$ cat config.mk
export PLATFORM = ihp-sg13g2
export DESIGN_NAME = irq_coalescer
export DESIGN_NICKNAME = d
export VERILOG_FILES = /design/src/rtl/irq_coalescer.sv
export SDC_FILE = /design/constraint.sdc
export NUM_CORES = 1
export LEC_CHECK = 0
export ABC_AREA = 1
export BUFFER_PORTS_ARGS = -buffer_cell sg13g2_buf_2
export CAP_MARGIN = 0
export CORE_AREA = 25 25 97 100
export CTS_CLUSTER_DIAMETER = 200
export DETAILED_ROUTE_END_ITERATION = 10
export DIE_AREA = 0 0 122 125
export PLACE_DENSITY = 0.82
export SLEW_MARGIN = 20
export SYNTH_ARGS = -nofsm -noshare
export SYNTH_HDL_FRONTEND = slang
export SYNTH_SLANG_ARGS = --single-unit
export TNS_END_PERCENT = 100
$ cat constraint.sdc
create_clock -name clock -period 1.7 [get_ports clock]
set_input_delay 0.17 -clock clock [delete_from_list [all_inputs] [get_ports clock]]
set_output_delay 0.17 -clock clock [all_outputs]
set_load 0.05 [all_outputs]
$ cat src/rtl/irq_coalescer.sv
// Interrupt moderation: counts rising edges of a synchronized interrupt level and
// raises a level interrupt on a count threshold or a timeout since the first event.
module irq_coalescer #(
    parameter int COUNT_WIDTH = 8,
    parameter int THRESHOLD   = 4,
    parameter int TIMER_WIDTH = 16,
    parameter int TIMEOUT     = 1000
) (
    input  logic                   clock,
    input  logic                   resetn,
    input  logic                   irq_in,
    input  logic                   irq_ack,
    output logic                   irq_out,
    output logic [COUNT_WIDTH-1:0] pending_count,
    output logic                   overflow,
    output logic [1:0]             state_dbg
);

    typedef enum logic [1:0] {
        IDLE  = 2'd0,
        ACCUM = 2'd1,
        FIRE  = 2'd2
    } state_e;

    localparam logic [COUNT_WIDTH-1:0] CNT_MAX    = '1;
    localparam logic [COUNT_WIDTH-1:0] CNT_ONE    = COUNT_WIDTH'(1);
    localparam logic [COUNT_WIDTH-1:0] THRESH_C   = COUNT_WIDTH'(THRESHOLD);
    localparam logic [TIMER_WIDTH-1:0] TIMEOUT_M1 = TIMER_WIDTH'(TIMEOUT - 1);
    localparam bit                     THR_ONE    = (THRESHOLD == 1);

    state_e                 state_q, state_d;
    logic [COUNT_WIDTH-1:0] count_q, count_d;
    logic [TIMER_WIDTH-1:0] timer_q, timer_d;
    logic                   ovf_q, ovf_d;
    logic                   irq_d_q;
    logic                   irq_out_q, irq_out_d;
    logic                   irq_edge;
    logic [COUNT_WIDTH-1:0] count_inc;

    // irq_d_q resets to 0, so a level already high at reset release is one event.
    assign irq_edge = irq_in & ~irq_d_q;

    always_comb begin
        state_d   = state_q;
        count_d   = count_q;
        timer_d   = timer_q;
        ovf_d     = ovf_q;
        count_inc = count_q + COUNT_WIDTH'(irq_edge);
        case (state_q)
            IDLE: begin
                count_d = '0;
                timer_d = '0;
                if (irq_edge) begin
                    count_d = CNT_ONE;
                    state_d = THR_ONE ? FIRE : ACCUM;
                end
            end
            ACCUM: begin
                timer_d = timer_q + TIMER_WIDTH'(1);
                count_d = count_inc;
                if ((irq_edge && (count_inc >= THRESH_C)) || (timer_q == TIMEOUT_M1)) begin
                    state_d = FIRE;
                end
            end
            FIRE: begin
                if (irq_ack) begin
                    ovf_d   = 1'b0;
                    timer_d = '0;
                    // An edge coincident with the ack starts the next batch.
                    if (irq_edge) begin
                        count_d = CNT_ONE;
                        state_d = THR_ONE ? FIRE : ACCUM;
                    end else begin
                        count_d = '0;
                        state_d = IDLE;
                    end
                end else if (irq_edge) begin
                    if (count_q == CNT_MAX) begin
                        ovf_d = 1'b1;
                    end else begin
                        count_d = count_q + CNT_ONE;
                    end
                end
            end
            default: begin
                state_d = IDLE;
            end
        endcase
        irq_out_d = (state_d == FIRE);
    end

    always_ff @(posedge clock or negedge resetn) begin
        if (!resetn) begin
            state_q   <= IDLE;
            count_q   <= '0;
            timer_q   <= '0;
            ovf_q     <= 1'b0;
            irq_d_q   <= 1'b0;
            irq_out_q <= 1'b0;
        end else begin
            state_q   <= state_d;
            count_q   <= count_d;
            timer_q   <= timer_d;
            ovf_q     <= ovf_d;
            irq_d_q   <= irq_in;
            irq_out_q <= irq_out_d;
        end
    end

    assign irq_out       = irq_out_q;
    assign pending_count = count_q;
    assign overflow      = ovf_q;
    assign state_dbg     = state_q;

endmodule
==> flow_summary_export.csv, run 1 <==
group,metric,value,unit
sta,drv_fanout,0,
power,leakage,135,nW
critical_path,end_kind,"flop",
synthesis,synth_nets,218,
power,switching_share,0.304,
critical_path,crit_chain,"nand3_1, nor2_2, nand2_2, nor2_2, nand2_1, xnor2_1, nand3_1, nand2_1, nand2_1, nand2_1, nand2_1",
sta,finalCritPeriodShare,0.839,
critical_path,cp.required,1780,ps
synthesis,syn_area,2920,sq um
clock_network,clkSinkCount,28,
clock_network,cts_htree_levels,2,
power,power_density,589,nW/um^2
power,internal_power,0.00130,W
critical_path,r2r_setup_slack,270,ps
final_layout,layout_commonest_cell,"inv_1",
routing,via_per_inst,6.02,
routing,drt-initial-drc-count,92,
global_routing,grt_pass1_vias,1425,
critical_path,path_delay_family,"simple AND/OR/NAND/NOR gates",
critical_path,r2r_cells,11,
clock_network,cts-hold-fix-buffers,0,
global_routing,antenna_found_initial,0,
clock_network,cts_tree,"built",
critical_path,criticalPathCategory,"flop to flop",
routing,via_count,1451,
sta,hold_viol,0,
placed_design,numPortBuffers,15,
clock_network,cts-root-buf,"buf_4",
placed_design,dp_hpwl,3810,um
floorplan,fp-row-count,19,
global_routing,grt_max_degree,9,
clock_network,cts_buffer_depth,2,
critical_path,cp.arrival,1500,ps
power,combPwrFrac,0.289,
hold_path,min_from,"irq_in",
clock_network,cts_resized,0,
power,switchingPower,0.000569,W
synthesis,syn_avg_cell_area,13.6,sq um
floorplan,nWellTaps,0,
synthesis,yosysWarnings,1,
final_layout,layout-drive-gt1-share,0.129,
routing,wl_per_cell,20.1,um
power,peakVddDrop,3.40,mV
sta,holdWs,64.4,ps
hold_path,hp-class,"primary input to flop",
critical_path,critPathMaxFanout,5,
critical_path,crit_buf_inv,0,
floorplan,die_x,122,um
floorplan,start_util,0.568,
floorplan,core-area,5140,sq um
floorplan,die_area,15300,sq um
routing,drt-pass1-iter-count,4,
synthesis,synth_cell_types,22,
hold_path,min_to,"irq_d_q",
routing,ant_nets,0,
routing,wl,4840,um
sta,final.setup_skew,3.87,ps
final_layout,final_cell_mix,"37 x inv_1, 32 x nand2_1, 28 x dfrbpq_1, 23 x o21ai_1, 20 x nor2_1",
run,max_cap_violations,0,
synthesis,yosysSeqAreaShare,0.470,
global_routing,track_usage,0.0475,
clock_network,post_cts.repair.setup_buffers,0,
floorplan,io_pins,16,
sta,slew_headroom,0.915,
clock_network,path_clk_slew,50,ps
final_layout,area_growth,8.83,%
sta,rsz0062_at_grt,"false",
final_layout,antenna_cells,0,
final_layout,fillCellCount,280,
sta,worstMarginPinSlew,212,ps
placed_design,gp_congestion,0.457,
synthesis,ys_ff_latch,28,
sta,period_minus_slack,1430,ps
power,power_frac_clock,0.129,
critical_path,cp_slowest_cell,"dfrbpq_1",
critical_path,cp_slowest_stage_delay,230,ps
critical_path,worstReg2RegStart,"pending_count[0]",
global_routing,grt_pass1_wl,8160,um
sta,fmax,0.701,GHz
global_routing,grt_overflow,0,
status,outcome,"completed",
floorplan,die_h,125,um
critical_path,start_kind,"flop",
critical_path,path_common_cell,"nand2_1",
sta,fin_setup_tns,0,ps
clock_network,cts_made_buffers,5,
power,pwr-share-seq,0.582,
routing,drc,0,
clock_network,worstSkewPairLatency,200,ps
sta,slew_viol_final,0,
synthesis,synth_cells,214,
sta,setup_viol,0,
critical_path,r2r-end,"irq_out",
hold_path,hold_depth,1,
final_layout,finalNetCount,247,
==> Yosys cell counts <==
| library cell | n | share of area |
|---|---|---|
| inv_1 | 37 | 0.069 |
| nand2_1 | 32 | 0.080 |
| dfrbpq_1 | 28 | 0.47 |
| o21ai_1 | 23 | 0.072 |
| nor2_1 | 20 | 0.050 |
| a21oi_1 | 17 | 0.053 |
| nand3_1 | 17 | 0.053 |
| nand4_1 | 7 | 0.026 |
| a22oi_1 | 4 | 0.015 |
| nor2_2 | 4 | 0.015 |
| nor3_2 | 4 | 0.022 |
| xnor2_1 | 4 | 0.020 |
| buf_1 | 3 | 0.0075 |
| nand2b_1 | 3 | 0.0093 |
| nand2_2 | 2 | 0.0075 |
| nor3_1 | 2 | 0.0062 |
| nor4_1 | 2 | 0.0075 |
| a21o_1 | 1 | 0.0044 |
| a221oi_1 | 1 | 0.0050 |
| buf_2 | 1 | 0.0031 |
| inv_2 | 1 | 0.0025 |
| nor2b_1 | 1 | 0.0031 |
==> flip-flops by register name (all words and copies together), names as in the netlist <==
register	cells
irq_d_q	1
overflow	1
pending_count	8
irq_out	1
state_dbg	1
timer_q	16
==> how the worst max path moves through the flow <==
stage,from,to,slack [ps],depth (start not counted)
finish,pending_count[0],irq_out,270,11
global route,pending_count[0],irq_out,110,11
CTS,pending_count[0],irq_out,290,11
detailed placement,pending_count[0],irq_out,300,11
global placement,pending_count[0],irq_out,290,11
floorplan,pending_count[0],state_dbg[0],290,10
==> through the flow <==
stage	std cells	setup WS [ps]	utilization	total power (W)	cell area (sq um)
floorplan	214	292	-	0.00148	2920
global placement	236	293	0.604	0.00163	3100
detailed placement	236	301	0.604	0.00165	3100
CTS	241	287	0.618	0.00189	3180
global route	241	110	0.618	0.00198	3180
finish	241	274	0.618	0.00187	3180
==> power groups by stage <==
| stage | sequential, W | combinational [W] | clock [W] |
|---|---|---|---|
| floorplan | 0.00118 | 0.000299 | 0 |
| global placement | 0.00110 | 0.000535 | 0 |
| detailed placement | 0.00110 | 0.000544 | 0 |
| CTS | 0.00109 | 0.000547 | 0.000250 |
| global route | 0.00110 | 0.000606 | 0.000277 |
| finish | 0.00109 | 0.000541 | 0.000241 |
==> cells by family after synthesis <==
| group | synth area share |
|---|---|
| simple gates | 0.279 |
| xor+xnor | 0.0199 |
| buf+inv | 0.0821 |
| compound gates | 0.149 |
| flops | 0.470 |
==> area by class of cell <==
class	count	area, sq um	area share
flip-flops and latches	28	1370	0.432
clock buffers	5	72.6	0.0229
inverters	38	209	0.0657
multi-input cells	144	1310	0.411
repair buffers	26	216	0.0680
==> worst register-to-register path: cells and delay by family, from the launching register on <==
kind | cells | stage delay (ps)
xor gates and xnor gates | 1 | 130
and+or+nand+nor | 10 | 960
DFF | 1 | 230
==> routing by layer <==
layer | global-route usage | wire length [um] | part of all wire
Metal5 | 0 | 8 | 0.0017
Metal4 | 0.000605 | 227 | 0.047
Metal3 | 0.0730 | 2020 | 0.42
Metal2 | 0.121 | 2590 | 0.53
No activity file was read; power rests on OpenSTA's default activity.
==> run 2, diff against run 1 <==
--- a/config.mk
+++ b/config.mk
@@ -5,14 +5,14 @@
 export SDC_FILE = /design/constraint.sdc
 export NUM_CORES = 1
 export LEC_CHECK = 0
-export ABC_AREA = 1
+export ABC_AREA = 0
 export BUFFER_PORTS_ARGS = -buffer_cell sg13g2_buf_2
 export CAP_MARGIN = 0
-export CORE_AREA = 25 25 97 100
+export CORE_AREA = 25 25 103 106
 export CTS_CLUSTER_DIAMETER = 200
 export DETAILED_ROUTE_END_ITERATION = 10
-export DIE_AREA = 0 0 122 125
-export PLACE_DENSITY = 0.82
+export DIE_AREA = 0 0 128 131
+export PLACE_DENSITY = 0.78
 export SLEW_MARGIN = 20
 export SYNTH_ARGS = -nofsm -noshare
 export SYNTH_HDL_FRONTEND = slang
==> constraint.sdc (replaced) <==
create_clock -name clock -period 1.2 [get_ports clock]
set_input_delay 0.12 -clock clock [delete_from_list [all_inputs] [get_ports clock]]
set_output_delay 0.12 -clock clock [all_outputs]
set_load 0.05 [all_outputs]
==> run 2 against run 1 <==
Total power is 45% higher. Critical path depth down 7. Setup slack got worse by 170 ps.
==> flow_summary_export.csv, run 2 <==
group,metric,value,unit
power,switchingPower,0.000819,W
placed_design,dp_hpwl,4730,um
final_layout,antenna_cells,0,
routing,via_count,1709,
critical_path,end_kind,"flop",
synthesis,synth.area.top_cells,"dfrbpq_1 44%, o21ai_1 8.5%, a21oi_1 4.4%, nand2_1 4.0%, nor2_1 4.0%",
clock_network,worstSkewPairLatency,200,ps
hold_path,min_from,"irq_in",
global_routing,antenna_found_initial,0,
clock_network,cts_buffer_depth,2,
synthesis,yosysWarnings,1,
synthesis,synth.area.mux_share,0.0175,
power,switching_share,0.302,
critical_path,start_kind,"flop",
final_layout,largest_reg_flops,16,
sta,slew_viol_final,0,
synthesis,synth_comb_area_leader,"simple AND/OR/NAND/NOR gates",
final_layout,layout-drive-gt1-share,0.122,
placed_design,dp_cells,244,
sta,period_minus_slack,1100,ps
critical_path,criticalPathCategory,"flop to flop",
final_layout,fillCellCount,361,
hold_path,min_to,"irq_d_q",
floorplan,nWellTaps,0,
sta,hold_viol,0,
critical_path,worstReg2RegStart,"timer_q[1]",
routing,wl_per_cell,23.9,um
global_routing,grt_pass1_wl,9660,um
synthesis,syn_avg_cell_area,14.7,sq um
hold_path,hp-class,"primary input to flop",
hold_path,hold_depth,1,
sta,slew_headroom,0.891,
power,pwr-share-seq,0.591,
critical_path,r2r_cells,4,
power,combPwrFrac,0.269,
routing,wl,6080,um
routing,drc,0,
critical_path,crit_buf_inv,0,
critical_path,critPathMaxFanout,6,
floorplan,start_util,0.507,
run,max_cap_violations,0,
synthesis,synth.top_cell.area_share,0.441,
synthesis,synth_nets,215,
power,power_frac_clock,0.141,
clock_network,cts_htree_levels,2,
synthesis,yosys-top-cells-count,"29 x o21ai_1, 28 x dfrbpq_1, 17 x nand2_1, 17 x nor2_1, 15 x a21oi_1",
final_layout,finalNetCount,257,
placed_design,numPortBuffers,15,
synthesis,synth-main-ff-cell,"dfrbpq_1",
critical_path,cp.required,1280,ps
final_layout,multi_input_area,1600,sq um
clock_network,cts_tree,"built",
critical_path,cp.arrival,1180,ps
synthesis,synth_compound_area_frac,0.205,
synthesis,ys_ff_latch,28,
floorplan,die_area,16800,sq um
sta,worstMarginPinSlew,272,ps
final_layout,seq_area,1380,sq um
synthesis,synth_top_cell_by_area,"dfrbpq_1",
sta,finalCritPeriodShare,0.916,
synthesis,syn_area,3110,sq um
clock_network,clkSinkCount,28,
sta,fmax,0.910,GHz
clock_network,cts-hold-fix-buffers,0,
global_routing,track_usage,0.0507,
synthesis,synth_cell_types,28,
routing,ant_nets,0,
floorplan,core-area,6130,sq um
power,leakage,177,nW
critical_path,r2r-end,"timer_q[13]",
final_layout,post_layout_nonfiller_instances,254,
critical_path,path_delay_family,"simple AND/OR/NAND/NOR gates",
synthesis,synth-simple-area-share,0.291,
power,power_density,777,nW/um^2
sta,fin_ws,101,ps
global_routing,grt_pass1_vias,1668,
sta,setup_viol,0,
final_layout,final_cell_mix,"30 x buf_1, 29 x o21ai_1, 25 x dfrbpq_1",
routing,via_per_inst,6.73,
routing,drt-initial-drc-count,118,
sta,rsz0062_at_grt,"false",
final_layout,layout_commonest_cell,"buf_1",
sta,final.setup_skew,7.91,ps
power,internal_power,0.00189,W
clock_network,cts-root-buf,"buf_4",
power,peakVddDrop,13.9,mV
global_routing,grt_max_degree,9,
routing,drt-pass1-iter-count,4,
critical_path,cp_slowest_stage_delay,260,ps
final_layout,area_growth,12.1,%
floorplan,die_x,128,um
synthesis,synth_most_common_cell,"o21ai_1",
clock_network,path_clk_slew,50,ps
critical_path,r2r_setup_slack,100,ps
floorplan,fp-row-count,21,
synthesis,yosysSeqAreaShare,0.441,
synthesis,synth_cells,211,
placed_design,gp_congestion,0.487,
critical_path,cp_slowest_cell,"dfrbpq_1",
critical_path,crit_chain,"nand3_1, or3_1, or4_1, o21ai_1",
synthesis,synth_xor_xnor_area_share,0,
status,outcome,"completed",
floorplan,die_h,131,um
placed_design,dp_slack,89.4,ps
sta,drv_fanout,0,
floorplan,io_pins,16,
global_routing,grt_overflow,0,
final_layout,largest_register,"timer_q",
clock_network,cts_made_buffers,5,
sta,fin_setup_tns,0,ps
[run 2: cell count changes after synthesis, sizes merged, moves of 5 or more]
cell,delta
and2,+5
nor2,-7
a21o,+5
or2,+5
inv,-26
nor4,+5
o21ai,+6
nand3,-9
nand2,-17
buf,+5
[run 2: cell families (layout without fill, tap and decap cells)]
group	after synthesis	after routing
buffers and inverters	21	64
multiplexers	3	3
AO/OA/AOI/OAI	63	63
flip-flops	28	28
AND/OR/NAND/NOR	96	96
[run 2: how the worst max path moves through the flow]
stage	to	from	cells after the start
after global routing	timer_q[15]	state_dbg[0]	5
after CTS	pending_count[4]	pending_count[4]	5
after detailed placement	pending_count[3]	pending_count[4]	5
final	timer_q[13]	timer_q[1]	4
after global placement	pending_count[4]	pending_count[4]	5
after floorplan	pending_count[3]	pending_count[2]	5
[run 2: per-layer routing]
metal / wire, um / GRT usage
Metal4: 260 / 0
Metal2: 2970 / 0.120
Metal5: 0 / 0
Metal3: 2850 / 0.0857
[run 2: timing repair]
| action | 4_1_cts | 5_1_grt |
|---|---|---|
| resized for setup | 0 | 1 |
| hold endpoints to repair | 0 | 0 |
| setup endpoints to repair | 0 | 5 |
| setup buffers | 0 | 2 |
[run 2: through the flow]
stage	cell area, sq um	hold slack [ps]	power [W]	utilization
after floorplan	3110	152	0.00210	-
after global placement	3370	230	0.00231	0.550
after detailed placement	3370	235	0.00233	0.550
after CTS	3470	24.4	0.00270	0.566
after global routing	3490	14.6	0.00283	0.568
final	3490	29.9	0.00271	0.568
[run 2: worst register-to-register path, stage by stage (launching register included)]
cell and delay [ps]:
dfrbpq_1 260, nand3_1 200, or3_1 240, or4_1 190
o21ai_1 90
[run 2: cell type report]
| cell class | instances | share of cell area |
|---|---|---|
| sequential | 28 | 0.395 |
| timing repair buffer | 44 | 0.100 |
| clock buffer | 8 | 0.0271 |
| multi-input combinational | 162 | 0.459 |
| inverter | 12 | 0.0187 |
[run 2: power by group through the flow]
stage          logic, W  registers (W)  clock network (W)
2_1_floorplan  0.000417        0.00168                  0
3_3_place_gp   0.000705        0.00161                  0
3_5_place_dp   0.000712        0.00161                  0
4_1_cts        0.000720        0.00160           0.000389
5_1_grt        0.000800        0.00161           0.000419
6_report       0.000728        0.00160           0.000381
==> run 3, diff against run 2 <==
--- a/config.mk
+++ b/config.mk
@@ -5,7 +5,6 @@
 export SDC_FILE = /design/constraint.sdc
 export NUM_CORES = 1
 export LEC_CHECK = 0
-export ABC_AREA = 0
 export BUFFER_PORTS_ARGS = -buffer_cell sg13g2_buf_2
 export CAP_MARGIN = 0
 export CORE_AREA = 25 25 103 106
@@ -13,6 +12,7 @@
 export DETAILED_ROUTE_END_ITERATION = 10
 export DIE_AREA = 0 0 128 131
 export PLACE_DENSITY = 0.78
+export SETUP_SLACK_MARGIN = 0.5
 export SLEW_MARGIN = 20
 export SYNTH_ARGS = -nofsm -noshare
 export SYNTH_HDL_FRONTEND = slang
==> run 3 against run 2 <==
Sequential power about the same. Largest cell class unchanged. Total power grew 22%. Largest power group unchanged. Die area did not move. Worst hold slack worse by 8.5 ps.
==> flow_summary_export.csv, run 3 (same netlist as run 2, synthesis figures left out) <==
group,metric,value,unit
routing,drt-pass1-iter-count,4,
final_layout,largest_register,"timer_q",
floorplan,die_h,131,um
placed_design,dp_hpwl,4660,um
routing,wl_per_cell,29.7,um
global_routing,antenna_found_initial,0,
final_layout,final_cell_mix,"54 x buf_1, 29 x o21ai_1, 23 x buf_2, 23 x buf_8, 20 x dfrbpq_2",
floorplan,fp-row-count,21,
floorplan,core-area,6130,sq um
routing,via_count,2200,
placed_design,numPortBuffers,15,
clock_network,cts_htree_levels,2,
critical_path,cp.required,1260,ps
routing,via_per_inst,6.98,
sta,setup_viol,0,
floorplan,start_util,0.507,
hold_path,hp-class,"primary input to flop",
sta,fmax,0.868,GHz
clock_network,clkSinkCount,28,
clock_network,cts_buffer_depth,2,
global_routing,grt_overflow,0,
critical_path,cp.arrival,1210,ps
sta,rsz0062_at_grt,"true",
power,peakVddDrop,7.63,mV
placed_design,placed_area,3450,sq um
sta,finalCritPeriodShare,0.960,
run,max_cap_violations,0,
final_layout,antenna_cells,0,
sta,worstMarginPinSlew,263,ps
clock_network,cts_tree,"built",
power,power_density,703,nW/um^2
clock_network,cts_made_buffers,5,
critical_path,start_kind,"flop",
sta,slew_viol_final,0,
routing,wl,9360,um
routing,drc,0,
final_layout,layout-drive-gt1-share,0.352,
final_layout,post-route-cell-area,4710,sq um
global_routing,metal4_usage,0.00326,
final_layout,layout_commonest_cell,"buf_1",
routing,ant_nets,0,
global_routing,grt_pass1_wl,12800,um
sta,holdWs,21.4,ps
sta,final.setup_skew,2.47,ps
routing,drt-initial-drc-count,274,
global_routing,grt.busiest_layer,"Metal2",
critical_path,cp_slowest_cell,"dfrbpq_2",
power,leakage,138,nW
global_routing,grt_pass1_vias,1904,
clock_network,path_clk_slew,50,ps
critical_path,cp_slowest_stage_delay,220,ps
sta,period_minus_slack,1150,ps
critical_path,critPathMaxFanout,2,
global_routing,grt_use_metal2,0.187,
clock_network,worstSkewPairLatency,200,ps
floorplan,die_x,128,um
critical_path,path_common_cell,"o21ai_1",
global_routing,grt_max_degree,9,
final_layout,area_growth,51.5,%
placed_design,gp_congestion,0.480,
status,outcome,"completed",
final_layout,largest_reg_flops,16,
final_layout,finalNetCount,318,
sta,hold_viol,0,
global_routing,grt_use_metal3,0.0874,
global_routing,track_usage,0.0667,
critical_path,crit_chain,"nand4_1, o21ai_1, o21ai_1, buf_1, buf_2, a221oi_1",
clock_network,cts-root-buf,"buf_4",
sta,slew_headroom,0.895,
floorplan,io_pins,16,
floorplan,die_area,16800,sq um
final_layout,utilization,0.768,
floorplan,nWellTaps,0,
sta,fin_setup_tns,0,ps
critical_path,end_kind,"flop",
critical_path,criticalPathCategory,"flop to flop",
sta,drv_fanout,0,
==> run 3: through the flow <==
step                      setup slack, ps  power, W  cells
final                                48.4   0.00331    315
after global routing                -25.5   0.00346    315
after CTS                             212   0.00316    295
after detailed placement             52.7   0.00239    237
after global placement                140   0.00238    237
after floorplan                       101   0.00228    211
==> run 3: metal layers <==
| layer | part of all wire | wire length [um] |
|---|---|---|
| Metal4 | 0.14 | 1280 |
| Metal3 | 0.35 | 3290 |
| Metal2 | 0.51 | 4790 |
| Metal5 | 0 | 0 |
==> run 3: critical path: cells and delay by family, from the launching register on <==
family | cells | cell delay [ps]
compound gates | 3 | 420
flops | 1 | 220
buf+inv | 2 | 190
simple gates | 1 | 190
==> run 3: worst paths after layout <==
check | startpoint | cells past startpoint | to | slack (ps)
max in group asynchronous | resetn | 2 | pending_count[6] | 710
worst min register to register | overflow | 2 | overflow | 310
min in group asynchronous | resetn | 1 | timer_q[5] | 160
worst max-delay path | pending_count[7] | 6 | pending_count[3] | 50
worst max register to register | pending_count[7] | 6 | pending_count[3] | 50
worst min-delay path | irq_in | 1 | irq_d_q | 20
==> run 3: layout make-up <==
type,count,area (sq um)
repair buffers,105,1360
clock buffers,8,94.3
fillers,234,1430
flip-flops and latches,28,1410
multi-input cells,162,1760
inverters,12,83.5
==> run 3: power by group <==
| group | total [W] | switching [W] | internal [W] |
|---|---|---|---|
| Combinational | 0.00132 | 0.000732 | 0.000586 |
| Clock | 0.000394 | 0.000211 | 0.000183 |
| Sequential | 0.00160 | 0.000108 | 0.00149 |
==> run 3: timing repair <==
item,CTS,global route
endpoints found under the hold margin,0,0
hold buffers,0,0
setup endpoints to repair,37,39
resized for setup,65,26
pin swaps,38,20
setup buffers,50,20
